==> src/rtl/dcf77_pkg.sv <==
// Shared defaults and channel state encodings for the pulse stretcher array.
package dcf77_pkg;

    localparam int CNT_W_DEF   = 28;
    localparam int DEF_LEN_DEF = 5000000;

    typedef enum logic {
        ST_IDLE   = 1'b0,
        ST_ACTIVE = 1'b1
    } ch_state_e;

endpackage

==> src/rtl/monostable_channel.sv <==
// One monostable channel: trigger synchroniser, rising-edge detect, length
// register, period down-counter and IDLE/ACTIVE state machine.
module monostable_channel
    import dcf77_pkg::*;
#(
    parameter int CNT_W   = CNT_W_DEF,
    parameter int DEF_LEN = DEF_LEN_DEF
) (
    input  logic             i_clk,
    input  logic             i_rst_n,
    input  logic             i_trig,
    input  logic             i_retrig_en,
    input  logic             i_len_we,
    input  logic [CNT_W-1:0] i_len_data,
    output logic             o_pulse,
    output logic             o_done
);

    logic             r_sync1;
    logic             r_sync2;
    logic             r_sync3;
    logic             r_edge;
    logic [1:0]       r_vld;
    logic             r_armed;
    logic [CNT_W-1:0] r_len;
    logic [CNT_W-1:0] r_cnt;
    ch_state_e        r_state;
    logic             r_pulse;
    logic             r_done;

    logic             w_edge_det;
    logic [CNT_W-1:0] w_load_len;

    // Edges are only accepted once a genuine low has been seen after reset,
    // so a trigger held high through reset cannot fire a pulse.
    assign w_edge_det = r_sync2 & ~r_sync3 & r_armed;
    assign w_load_len = (r_len == '0) ? CNT_W'(1) : r_len;

    always_ff @(posedge i_clk or negedge i_rst_n) begin
        if (!i_rst_n) begin
            r_sync1 <= 1'b0;
            r_sync2 <= 1'b0;
            r_sync3 <= 1'b0;
            r_edge  <= 1'b0;
            r_vld   <= 2'b00;
            r_armed <= 1'b0;
        end else begin
            r_sync1 <= i_trig;
            r_sync2 <= r_sync1;
            r_sync3 <= r_sync2;
            r_edge  <= w_edge_det;
            r_vld   <= {r_vld[0], 1'b1};
            if (r_vld[1] && !r_sync2) begin
                r_armed <= 1'b1;
            end
        end
    end

    always_ff @(posedge i_clk or negedge i_rst_n) begin
        if (!i_rst_n) begin
            r_len <= CNT_W'(DEF_LEN);
        end else if (i_len_we) begin
            r_len <= i_len_data;
        end
    end

    always_ff @(posedge i_clk or negedge i_rst_n) begin
        if (!i_rst_n) begin
            r_state <= ST_IDLE;
            r_cnt   <= '0;
            r_pulse <= 1'b0;
            r_done  <= 1'b0;
        end else begin
            r_done <= 1'b0;
            case (r_state)
                ST_IDLE: begin
                    if (r_edge) begin
                        r_state <= ST_ACTIVE;
                        r_cnt   <= w_load_len;
                        r_pulse <= 1'b1;
                    end
                end
                ST_ACTIVE: begin
                    // A retrigger beats the terminal count, so the final
                    // cycle can still be extended without a low gap.
                    if (r_edge && i_retrig_en) begin
                        r_cnt <= w_load_len;
                    end else if (r_cnt <= CNT_W'(1)) begin
                        r_state <= ST_IDLE;
                        r_cnt   <= '0;
                        r_pulse <= 1'b0;
                        r_done  <= 1'b1;
                    end else begin
                        r_cnt <= r_cnt - CNT_W'(1);
                    end
                end
                default: begin
                    r_state <= ST_IDLE;
                    r_cnt   <= '0;
                    r_pulse <= 1'b0;
                end
            endcase
        end
    end

    assign o_pulse = r_pulse;
    assign o_done  = r_done;

endmodule

==> src/rtl/pulse_stretcher_array.sv <==
// Array of independent monostable pulse stretchers with a shared length-write
// port addressed by channel index.
module pulse_stretcher_array
    import dcf77_pkg::*;
#(
    parameter int N_CH    = 4,
    parameter int CNT_W   = CNT_W_DEF,
    parameter int DEF_LEN = DEF_LEN_DEF
) (
    input  logic             clk_in,
    input  logic             gsr_n,
    input  logic [N_CH-1:0]  trig_in,
    input  logic [N_CH-1:0]  retrig_en,
    input  logic             len_we,
    input  logic [3:0]       len_sel,
    input  logic [CNT_W-1:0] len_data,
    output logic [N_CH-1:0]  pulse_out,
    output logic [N_CH-1:0]  done_out
);

    logic [N_CH-1:0] w_we;

    // Indices at or above N_CH match no channel and are dropped.
    always_comb begin
        w_we = '0;
        for (int i = 0; i < N_CH; i++) begin
            w_we[i] = len_we && (len_sel == 4'(i));
        end
    end

    for (genvar g = 0; g < N_CH; g++) begin : g_ch
        monostable_channel #(
            .CNT_W   (CNT_W),
            .DEF_LEN (DEF_LEN)
        ) u_ch (
            .i_clk       (clk_in),
            .i_rst_n     (gsr_n),
            .i_trig      (trig_in[g]),
            .i_retrig_en (retrig_en[g]),
            .i_len_we    (w_we[g]),
            .i_len_data  (len_data),
            .o_pulse     (pulse_out[g]),
            .o_done      (done_out[g])
        );
    end

endmodule
==> config.mk <==
export PLATFORM = ihp-sg13g2
export DESIGN_NAME = pulse_stretcher_array
export DESIGN_NICKNAME = d
export VERILOG_FILES = /design/src/rtl/dcf77_pkg.sv /design/src/rtl/monostable_channel.sv /design/src/rtl/pulse_stretcher_array.sv
export SDC_FILE = /design/constraint.sdc
export NUM_CORES = 1
export LEC_CHECK = 0
export BUFFER_PORTS_ARGS = -buffer_cell sg13g2_buf_1
export CORE_MARGIN = 18
export CORE_UTILIZATION = 50
export CTS_CLUSTER_SIZE = 8
export DETAILED_ROUTE_END_ITERATION = 8
export PLACE_DENSITY = 0.69
export SYNTH_ARGS = -nofsm -noshare
export SYNTH_HDL_FRONTEND = slang
export SYNTH_SLANG_ARGS = --single-unit
export TNS_END_PERCENT = 30
==> constraint.sdc <==
create_clock -name clk_in -period 3.1 [get_ports clk_in]
set_input_delay 0.465 -clock clk_in [delete_from_list [all_inputs] [get_ports clk_in]]
set_output_delay 0.465 -clock clk_in [all_outputs]
set_load 0.01 [all_outputs]
After elaboration in Yosys (flattened, before gate mapping)
Index checks and enable logic that the tools add are counted.
{"block": "classes", "n_eq_ne": 15, "order_cmp": 4, "n_mux": 64, "bitwise": 16, "reduce_logical": 25, "n_addsub": 4}
{"op": "$mux W28", "count": 16}
{"op": "$pmux W28 S2", "count": 4}
{"op": "$le A28 B1 Y1 const B", "count": 4}
{"op": "$logic_not A28 Y1", "count": 4}
{"op": "$sub A28 B1 Y28 const B", "count": 4}
{"op": "$mux W1", "count": 36}
{"op": "$ne A2 B2 Y1 const B", "count": 8}
{"op": "$pmux W1 S2", "count": 8}
{"op": "$logic_and A1 B1 Y1", "count": 12}
{"op": "$reduce_and A3 Y1", "count": 4}
{"op": "$and A1 B1 Y1", "count": 8}
{"op": "$eq A4 B2 Y1 const B", "count": 2}
{"op": "$ne A2 B1 Y1 const B", "count": 4}
{"op": "$not A1 Y1", "count": 8}
{"op": "$eq A4 B1 Y1 const B", "count": 1}
{"op": "$logic_not A1 Y1", "count": 4}
{"op": "$logic_not A4 Y1", "count": 1}
{"block": "totals", "input_bits": 43, "regBits": 264, "elab_cells": 172, "out_inout_bits": 8}

Longest topological paths before layout
Gate-level depths: netlist of the first run.
{"block": "logic_depth", "word_depth": 4, "mapped_depth": 9, "mapped_depth_nobuf": 5}

Modules after synthesis
Synthesis of the first run repeated with hierarchy kept, for this count alone.
{"block": "hier_totals", "cells_unflattened": 1495, "area_unflattened_um2": 24926.4}
{"module": "monostable_channel", "seq_area_each_um2": 3233.3, "area_each_um2": 6215.3, "n_inst": 4, "cells_per_inst": 372}
{"module": "pulse_stretcher_array", "seq_area_each_um2": 0.0, "area_each_um2": 65.3, "n_inst": 1, "cells_per_inst": 7}

Least setup slack after synthesis of the first run
OpenSTA, ideal clock, no wires.
{"block": "synth_path", "path_type": "input to register", "from": "in len_we", "to": "reg g_ch[0].u_ch.r_len[16]", "required_time_ps": 2978, "path_slack_ps": 1631, "stages": 6, "setup_time_ps": 122, "arrival_ps": 1347, "n_path_buf": 2, "path_cell_list": "inv_1 nor4_1 and2_1 buf_2 buf_1 mux2_1"}
{"block": "synth_between", "elab_chain_len": 1}
{"item": "start, declared", "line": "pulse_stretcher_array.sv:14", "text": "input logic len_we,"}
{"item": "$logic_and A1 B1 Y1", "line": "pulse_stretcher_array.sv:27", "text": "w_we[i] = len_we && (len_sel == 4'(i));"}
{"item": "end signal, assigned", "line": "monostable_channel.sv:61", "text": "r_len <= CNT_W'(DEF_LEN);"}
{"item": "end signal, assigned", "line": "monostable_channel.sv:63", "text": "r_len <= i_len_data;"}
{"item": "end, declared", "line": "monostable_channel.sv:25", "text": "logic [CNT_W-1:0] r_len;"}
No other way between the ends.
A chain may end at the register's enable or synchronous reset.

Worst setup path in the final report of the first run
{"block": "layout_path", "from": "reg g_ch[2].u_ch.r_cnt[7]", "to": "reg g_ch[2].u_ch.r_cnt[12]"}
{"block": "layout_between", "elab_chain_len": 4, "elab_cells_between_ends": 5, "cone_classes": "add/sub (1); order compare (1); mux (3)"}
{"item": "start, declared", "line": "monostable_channel.sv:26", "text": "logic [CNT_W-1:0] r_cnt;"}
{"item": "start signal, assigned", "line": "monostable_channel.sv:79", "text": "r_cnt <= w_load_len;"}
{"item": "start signal, assigned", "line": "monostable_channel.sv:87", "text": "r_cnt <= w_load_len;"}
{"item": "start signal, assigned", "line": "monostable_channel.sv:94", "text": "r_cnt <= r_cnt - CNT_W'(1);"}
{"item": "$sub A28 B1 Y28 or $le A28 B1 Y1 (tied branches)", "line": "monostable_channel.sv:94, monostable_channel.sv:88"}
{"item": "$mux W28 *", "line": "monostable_channel.sv:88", "text": "end else if (r_cnt <= CNT_W'(1)) begin"}
{"item": "$mux W28 *", "line": "monostable_channel.sv:86", "text": "if (r_edge && i_retrig_en) begin"}
{"item": "$pmux W28 S2 *", "line": "monostable_channel.sv:75", "text": "case (r_state)"}
Mark *: on every way between the ends. The rest lies on a longest branch, timed or not.

==> summary.md, run 1 <==
Of the post-synthesis cell area, the dominant cell type holds 49.9%. After technology mapping, the gate count stands at 1556. After synthesis the cells add up to 25300 um2. In the finished design, the share of the clock period the worst path needs comes to 63.9%. The share of the yosys chip area belonging to registers was 49.9%.

The flow ran to the end, and the final reports show no timing, DRC or antenna violations. In the synthesized netlist the dominant register cell turns out to be dfrbpq_1. Summed over all cells, the static leakage comes to 1570 nW.

The worst pin sits at a relative slew slack of 79.3%. The maximum frequency from static timing analysis was 505 MHz; the number of iterations in the first detailed-routing pass was 5. The H-tree was split into 3 levels. Max-slew violation count: 0. The residual antenna-violating net count after detailed routing is 0. The longest clock path from root to sink contains 3 buffers. For this run the aggregate overflow at the end of global routing stands at 0. The post-synthesis sequential element count works out to 258.

In this run the count of I/O pins placed on the die edge is 51. Clock tree synthesis inserted a total of 42 buffers. Setup repair after global routing left no endpoint under its margin.

The core region is 50100 um2. The shortest period the worst path allows came out at 1.98 ns. The CTS clock-pin slew for the worst setup and hold paths is 0.03 ns, and the area of all placed cells without fillers is 27700 um2. The logs give 68200 um2 for the total die area and 10.2 mW for the total design power.

The library cell with the largest summed area after synthesis was dfrbpq_1. The tree is rooted in a buf_8. The starting density of the core is 50.6%. Post-CTS repair changed the size of 0 cells. The tools report the vias after detailed routing as 11827.

Counting every net in the synthesized netlist gives 1599. The critical path startpoint category is a register. Across every metal layer, demand over resource in global routing totals 9.67%. The antenna diode count was 0; the via-per-instance ratio was 7.06. The power per unit of standard cell area came out at 368 nW/um2. The total wire length after detailed routing came out at 50700 um. The first global-routing pass estimated 79100 um of wire. The final setup skew was 0.0121 ns.

The die is 261 um tall. Ranked by instance count, the synthesized netlist is headed by dfrbpq_1, o21ai_1, inv_1. The routability congestion estimate from global placement is 0.469. The number of buffers inserted to repair setup after CTS came out at 0.

The worst-margin pin slew is 0.519 ns, and the number of standard-cell rows in the floorplan is 59. Dividing the detail-routed wire length by the instance count gives 30.2 um. The detailed router finished its first iteration with 975 violations. The netlist uses 32 different library cells. The run gives 2702 as the fill cell total of the finished layout. STA classifies the critical path endpoint as a register. The arrival time of the worst setup path came out at 2.15 ns.

Sorting the synthesized cells by area gives the leading types as dfrbpq_1, mux2_1, o21ai_1, a21o_1, a21oi_1. The width of the die is 261 um. Setup violations remaining at the end of the flow were counted as 0. The cell with the most instances after synthesis is dfrbpq_1. The max-fanout violation count is 0, and the clock latency at the later pin of the worst-skew pair is 0.31 ns.

The via count of the first global-routing pass is 11645. The count of final hold-check violations is 0, and the largest fanout on the critical path is 8. The data required time at the worst endpoint is 3.27 ns.

Summing all placed instances gives a cell area of 25600 um2. For the number of warnings printed during yosys synthesis, the log shows 1. After detailed routing, the number of remaining DRC violations is 0.

The layout overhead on the synthesized area was 9.18%. Buffers placed on the I/O ports in this run total 50. The HPWL after detailed placement is 38700 um.

For the number of antenna violations at the first check in global routing, the log shows 0. The worst min-delay path class is register to register. Across the VDD grid, the largest voltage drop is 3.53 mV. The share of final-layout standard cells stronger than drive strength 1 was 3.70%; the hold-fix buffer count after cts was 0. For the total negative slack for setup checks, the log shows 0 ns. For the max-cap violation count, the log shows 0.

Number of nets in the finished design: 1712. Kind of critical path: register to register. Tap cell count: 0. TritonCTS built the clock tree. Clock tree synthesis found a total of 258 sinks. Dividing the synthesized area by the synthesized cell count gives 16.3 um2.

Entering global routing, the biggest net connects 9 pins.
worst paths after layout:
path                                            start                     end  slack, ns  cells past startpoint
worst min register to register   g_ch[3].u_ch.r_sync1    g_ch[3].u_ch.r_sync2       0.19                      0
min in group asynchronous                       gsr_n  g_ch[0].u_ch.r_cnt[25]       0.66                      2
worst max-delay path            g_ch[2].u_ch.r_cnt[7]  g_ch[2].u_ch.r_cnt[12]       1.12                      7
max in group asynchronous                       gsr_n   g_ch[3].u_ch.r_cnt[2]       1.72                      5
worst max register to register  g_ch[2].u_ch.r_cnt[7]  g_ch[2].u_ch.r_cnt[12]       1.12                      7
worst min-delay path             g_ch[3].u_ch.r_sync1    g_ch[3].u_ch.r_sync2       0.19                      0
sequential cells by signal, summed over array words and instances (netlist names):
| signal | count |
|---|---|
| g_ch.u_ch.r_sync1 | 4 |
| g_ch.u_ch.r_sync2 | 4 |
| g_ch.u_ch.r_sync3 | 4 |
| g_ch.u_ch.o_done | 4 |
| g_ch.u_ch.o_pulse | 4 |
| g_ch.u_ch.r_len | 112 |
| g_ch.u_ch.r_edge | 4 |
| g_ch.u_ch.r_armed | 4 |
| g_ch.u_ch.r_state | 4 |
| g_ch.u_ch.r_cnt | 112 |
| g_ch.u_ch.r_vld | 2 |
metrics by stage:
stage	hold WS (ns)	setup slack, ns	util [%]	cells
3_5_place_dp	0.186	1.07	51.1	1625
6_report	0.192	1.12	55.2	1675
2_1_floorplan	0.184	1.63	-	1556
3_3_place_gp	0.184	1.08	51.1	1625
5_1_grt	0.196	1.02	55.2	1675
4_1_cts	0.193	1.16	55.2	1675
cells in the final DEF, fill, tap and decap left out, types with 11 or more instances in the layout:
master | synthesis | routed
a21o_1 | 78 | 78
a21oi_1 | 98 | 98
a221oi_1 | 11 | 11
a22oi_1 | 77 | 77
and2_1 | 12 | 12
and4_1 | 11 | 11
buf_1 | 91 | 198
buf_16 | 0 | 41
dfrbpq_1 | 258 | 258
inv_1 | 135 | 135
mux2_1 | 83 | 83
nand2_1 | 115 | 115
nand2b_1 | 16 | 16
nand3_1 | 98 | 98
nand4_1 | 38 | 38
nor2_1 | 77 | 77
nor2b_1 | 11 | 11
nor3_1 | 48 | 48
nor4_1 | 43 | 43
o21ai_1 | 148 | 148
or2_1 | 18 | 18
or4_1 | 18 | 18
report_power, final:
group | internal (mW) | switching [mW]
Clock | 2.12 | 1.03
Combinational | 0.474 | 0.602
Sequential | 5.44 | 0.499
Total | 8.04 | 2.13
cell families (layout without fill, tap and decap cells):
group | after synthesis | in the layout | synth area share, %
multiplexers | 83 | 83 | 5.95
flip-flops | 258 | 258 | 49.9
other | 1 | 1 | 0.0287
buffers and inverters | 266 | 385 | 7.64
AO/OA/AOI/OAI | 412 | 412 | 16.7
XOR/XNOR | 5 | 5 | 0.287
AND/OR/NAND/NOR | 531 | 531 | 19.5
metal layers:
layer	GRT usage (%)	up-vias	wire length (um)
Metal4	0.304	0	2070
Metal1	-	5940	-
Metal3	15.3	348	22500
Metal5	0	-	0
Metal2	24.1	5539	26100
critical path: stages (launching register included):
cell	delay, ns
dfrbpq_1	0.22
or3_1	0.26
nor4_2	0.35
nand3_1	0.36
buf_1	0.22
buf_1	0.18
nand2_1	0.13
a221oi_1	0.11
cell type report:
class,instances,area (um2),area share [%]
sequential,258,12600,45.7
multi-input combinational,1031,10700,38.9
clock buffer,50,2070,7.49
timing repair buffer,200,1460,5.26
inverter,135,735,2.66
tie,1,7.26,0.0262
No activity file was read; power rests on OpenSTA's default activity.
==> run 2, diff against run 1 <==
--- a/config.mk
+++ b/config.mk
@@ -5,6 +5,7 @@
 export SDC_FILE = /design/constraint.sdc
 export NUM_CORES = 1
 export LEC_CHECK = 0
+export ABC_AREA = 1
 export BUFFER_PORTS_ARGS = -buffer_cell sg13g2_buf_1
 export CORE_MARGIN = 18
 export CORE_UTILIZATION = 50
==> constraint.sdc (replaced) <==
create_clock -name clk_in -period 2 [get_ports clk_in]
set_input_delay 0.3 -clock clk_in [delete_from_list [all_inputs] [get_ports clk_in]]
set_output_delay 0.3 -clock clk_in [all_outputs]
set_load 0.01 [all_outputs]
==> run 2 against run 1 <==
Net effect:
- critical path type unchanged
- cell area is 6.7% lower
- largest power group unchanged
- critical endpoint is now g_ch[3].u_ch.r_cnt[15]
- clock power rose by 54%
- clock-buffer cell count stayed put
- register-to-register slack got worse by 0.73 ns
- sequential power up 52%
- global-route usage fell by 0.25 points
- worst setup slack worse by 0.73 ns
- non-clock buffer count fell by 5
- die area is 8.4% lower
- fmax up 23%
- sequential share of layout area up 3.3 points
==> summary.md, run 2 <==
The run finished with clean final reports. The library cell with the largest summed area after synthesis is dfrbpq_1 (unchanged). The most frequently used flop master after synthesis is dfrbpq_1 (unchanged). The tools report the standard cell area after detailed placement as 23700 um2 (was 25600 um2). The final worst slack came out at 0.393 ns (was 1.12 ns). Top post-synthesis cells by area: dfrbpq_1, o21ai_1, nand2_1, a22oi_1, inv_1 (was dfrbpq_1, mux2_1, o21ai_1, a21o_1, a21oi_1). The Metal4 wirelength from detailed routing was 1660 um (was 2070 um); the share of final-layout standard cells stronger than drive strength 1 was 5.70% (was 3.70%). The worst-margin pin slew is 0.348 ns (was 0.519 ns), and the internal power is 12.5 mW (was 8.04 mW). For the number of iterations in the first detailed-routing pass, the log shows 5 (unchanged). The total nets after synthesis is 1522 (was 1599). The via count of the first global-routing pass was 10510 (was 11645). The final period utilization is 80.4% (was 63.9%). Critical path startpoint category: a register (unchanged). The share of the synthesized area in the top cell type is 55.3% (was 49.9%). For the detailed-route DRC error count, the log shows 0 (unchanged).

The number of warnings printed during yosys synthesis came out at 1 (unchanged). The run gives 0 (unchanged) as the hold-fix buffer count after cts. The detailed-route wire length per cell is 27.2 um (was 30.2 um), and the residual antenna-violating net count after detailed routing is 0 (unchanged). The run gives 0 (unchanged) as the remaining global-route overflow. Most instantiated cells after synthesis: o21ai_1, dfrbpq_1, nand2_1 (was dfrbpq_1, o21ai_1, inv_1). Detailed-routing wirelength on Metal2: 23900 um (was 26100 um). The vias after detailed routing is 10829 (was 11827). The number of antenna violations at the first check in global routing was 0 (unchanged); the post-synthesis average cell area was 15.5 um2 (was 16.3 um2).

For the total length of routed Metal3 wires, the log shows 19300 um (was 22500 um). The height of the chip is 250 um (was 261 um). The detailed placer's ending HPWL was 33900 um (was 38700 um). The data required time at the worst endpoint was 2.18 ns (was 3.27 ns). The worst min-delay path class is primary input to register (was register to register).

The width of the die was 250 um (was 261 um). The area of all placed cells without fillers was 25800 um2 (was 27700 um2); the via-per-instance ratio was 6.57 (was 7.06). The number of standard-cell rows in the floorplan is 56 (was 59), and the total die area is 62400 um2 (was 68200 um2).

The tools report the largest net degree at the start of global routing as 9 (unchanged). The wire length of the first global-routing pass is 69700 um (was 79100 um), and the switching power is 3.29 mW (was 2.13 mW). The number of instances resized during post-cts repair came out at 0 (unchanged).

The CTS clock-pin slew for the worst setup and hold paths was 0.03 ns (about the same); the largest fanout on the critical path was 8 (unchanged). The shortest period the worst path allows is 1.61 ns (was 1.98 ns). The kind of critical path is register to register (unchanged). The setup slack at placement came out at 0.384 ns (was 1.07 ns).

The number of DRC markers in iteration 0 is 619 (was 975), and the clock power share is 30.9% (was 31.0%). The summed instance area of the synthesized netlist came out at 22900 um2 (was 25300 um2). For the max-slew violation count, the log shows 0 (unchanged). For the gate count of the mapped netlist, the log shows 1479 (was 1556).

The max-fanout violation count is 0 (unchanged). The H-tree depth is 3 (unchanged). The starting density of the core is 50.6% (about the same), and the tap cell count is 0 (unchanged). Power per unit of standard cell area: 612 nW/um2 (was 368 nW/um2). TritonCTS built the clock tree. Kind of end point of the critical path: a register (unchanged). The logs give 51 (unchanged) for the number of placed I/O pins and 55.3% (was 49.9%) for the share of the yosys chip area belonging to registers. The most common cell after layout, fill and taps aside was o21ai_1 (was dfrbpq_1). The logs give 3 (unchanged) for the number of buffers on the longest clock path and 0.478 (was 0.469) for the routability congestion estimate from global placement. The power share of the sequential group was 57.2% (was 58.4%). Highest-count cells in the layout ignoring fill and taps: o21ai_1, dfrbpq_1, nand2_1 (was dfrbpq_1, buf_1, o21ai_1). The run gives 1370 nW (was 1570 nW) as the leakage dissipation. The tools report the root cell of the clock tree as buf_8 (unchanged).

The number of buffers created by CTS is 42 (unchanged). The max-cap violation count came out at 0 (unchanged). Fill cell total of the finished layout: 2396 (was 2702).

For the proportion of power drawn by combinational gates, the log shows 11.9% (was 10.6%). The layout overhead on the synthesized area is 12.8% (was 9.18%). The maximum frequency from static timing analysis is 622 MHz (was 505 MHz). The logs give 57.1% (was 55.2%) for the post-route core utilization and 10.8 mV (was 3.53 mV) for the peak supply drop.

The number of endpoints failing setup at the final stage was 0 (unchanged). Setup repair after global routing left no endpoint under its margin. Number of input and output port buffers inserted: 50 (unchanged). The overall fraction of global-route tracks in use was 9.41% (was 9.67%). The antenna diode count was 0 (unchanged). The arrival time of the worst setup path is 1.79 ns (was 2.15 ns), and the post-synthesis sequential element count is 258 (unchanged).

The run gives 0.31 ns (about the same) as the clock latency at the later pin of the worst-skew pair. The tools report the number of buffers inserted to repair setup after CTS as 0 (unchanged). The total negative slack for setup checks came out at 0 ns (unchanged). For the count of final hold-check violations, the log shows 0 (unchanged). The switching power share of the total came out at 20.8% (was 20.9%). The tools report the total wire length after detailed routing as 44900 um (was 50700 um). The run gives 86.1% (was 79.3%) as the worst slew margin relative to its limit. The count of clock tree sinks is 258 (unchanged), and the number of nets in the finished design is 1685 (was 1712).

For the final setup skew, the log shows 0.00604 ns (was 0.0121 ns). The cell with the most instances after synthesis was o21ai_1 (was dfrbpq_1). Registers with the most flip-flops: g_ch.u_ch.r_cnt x112, g_ch.u_ch.r_len x112 (unchanged). Count of cell types in the netlist: 32 (unchanged). The placeable core region is 45200 um2 (was 50100 um2).
-- run 2: cell count changes after synthesis, moves of 25 or more --
cell     change
nand2_1    +124
nor3_1      -25
nor2_1      +34
nand4_1     -25
inv_1       +52
a21o_1      -51
mux2_1      -83
nand3_1     -67
o21ai_1    +128
a21oi_1     -64
-- run 2: cells by family (layout without fill, tap and decap cells) --
logic type,count (synthesis),after routing,synth area share [%]
compound gates,436,436,18.5
xor+xnor,16,16,1.02
buf+inv,266,435,7.23
flops,258,258,55.3
other cells,1,1,0.0317
simple gates,502,502,17.9
-- run 2: metal layers --
| layer | GRT usage [%] | vias up | share of wire, % |
|---|---|---|---|
| Metal1 | - | 5496 | - |
| Metal3 | 14.6 | 290 | 43 |
| Metal5 | 0 | - | 0.029 |
| Metal2 | 23.9 | 5041 | 53 |
| Metal4 | 0.132 | 2 | 3.7 |
-- run 2: power by group through the flow --
stage | combinational (mW) | clock, mW | sequential, mW
floorplan | 1.41 | 0 | 8.87
global placement | 1.78 | 0 | 9.05
detailed placement | 1.84 | 0 | 9.08
CTS | 1.85 | 4.90 | 9.03
global route | 2.13 | 5.08 | 9.13
finish | 1.88 | 4.88 | 9.04
-- run 2: area by class of cell --
cell class              count  area (um2)  area share (%)
flip-flops and latches    258       12600            49.0
multi-input cells         954        8570            33.2
clock buffers              50        2070            8.03
repair buffers            195        1470            5.68
inverters                 190        1040            4.04
tie cells                   1        7.26          0.0281
-- run 2: worst paths after layout --
kind                                        start                      to  slack (ns)  depth (start not counted)
setup / recovery           g_ch[3].u_ch.r_cnt[18]  g_ch[3].u_ch.r_cnt[15]        0.39                          9
hold / removal                         trig_in[0]    g_ch[0].u_ch.r_sync1        0.07                          1
setup reg to reg           g_ch[3].u_ch.r_cnt[18]  g_ch[3].u_ch.r_cnt[15]        0.39                          9
hold reg to reg             g_ch[2].u_ch.r_vld[0]   g_ch[0].u_ch.r_vld[1]        0.19                          0
max in group asynchronous                   gsr_n    g_ch[3].u_ch.r_sync1        1.00                          4
min in group asynchronous                   gsr_n   g_ch[1].u_ch.r_cnt[9]        0.38                          1
-- run 2: worst max-delay path, stage by stage, from the launching register on --
cell,delay (ns)
dfrbpq_1,0.22
nor4_1,0.29
and2_1,0.17
inv_1,0.04
nor3_1,0.16
a21oi_1,0.20
buf_4,0.15
buf_2,0.13
o21ai_1,0.06
a22oi_1,0.07
-- run 2: metrics by stage --
step / instances / power (mW) / hold WS (ns)
final: 1648 / 15.8 / 0.0750
after global routing: 1648 / 16.3 / 0.0370
after CTS: 1648 / 15.8 / 0.0438
after detailed placement: 1598 / 10.9 / 0.187
after global placement: 1598 / 10.8 / 0.184
after floorplan: 1479 / 10.3 / 0.184
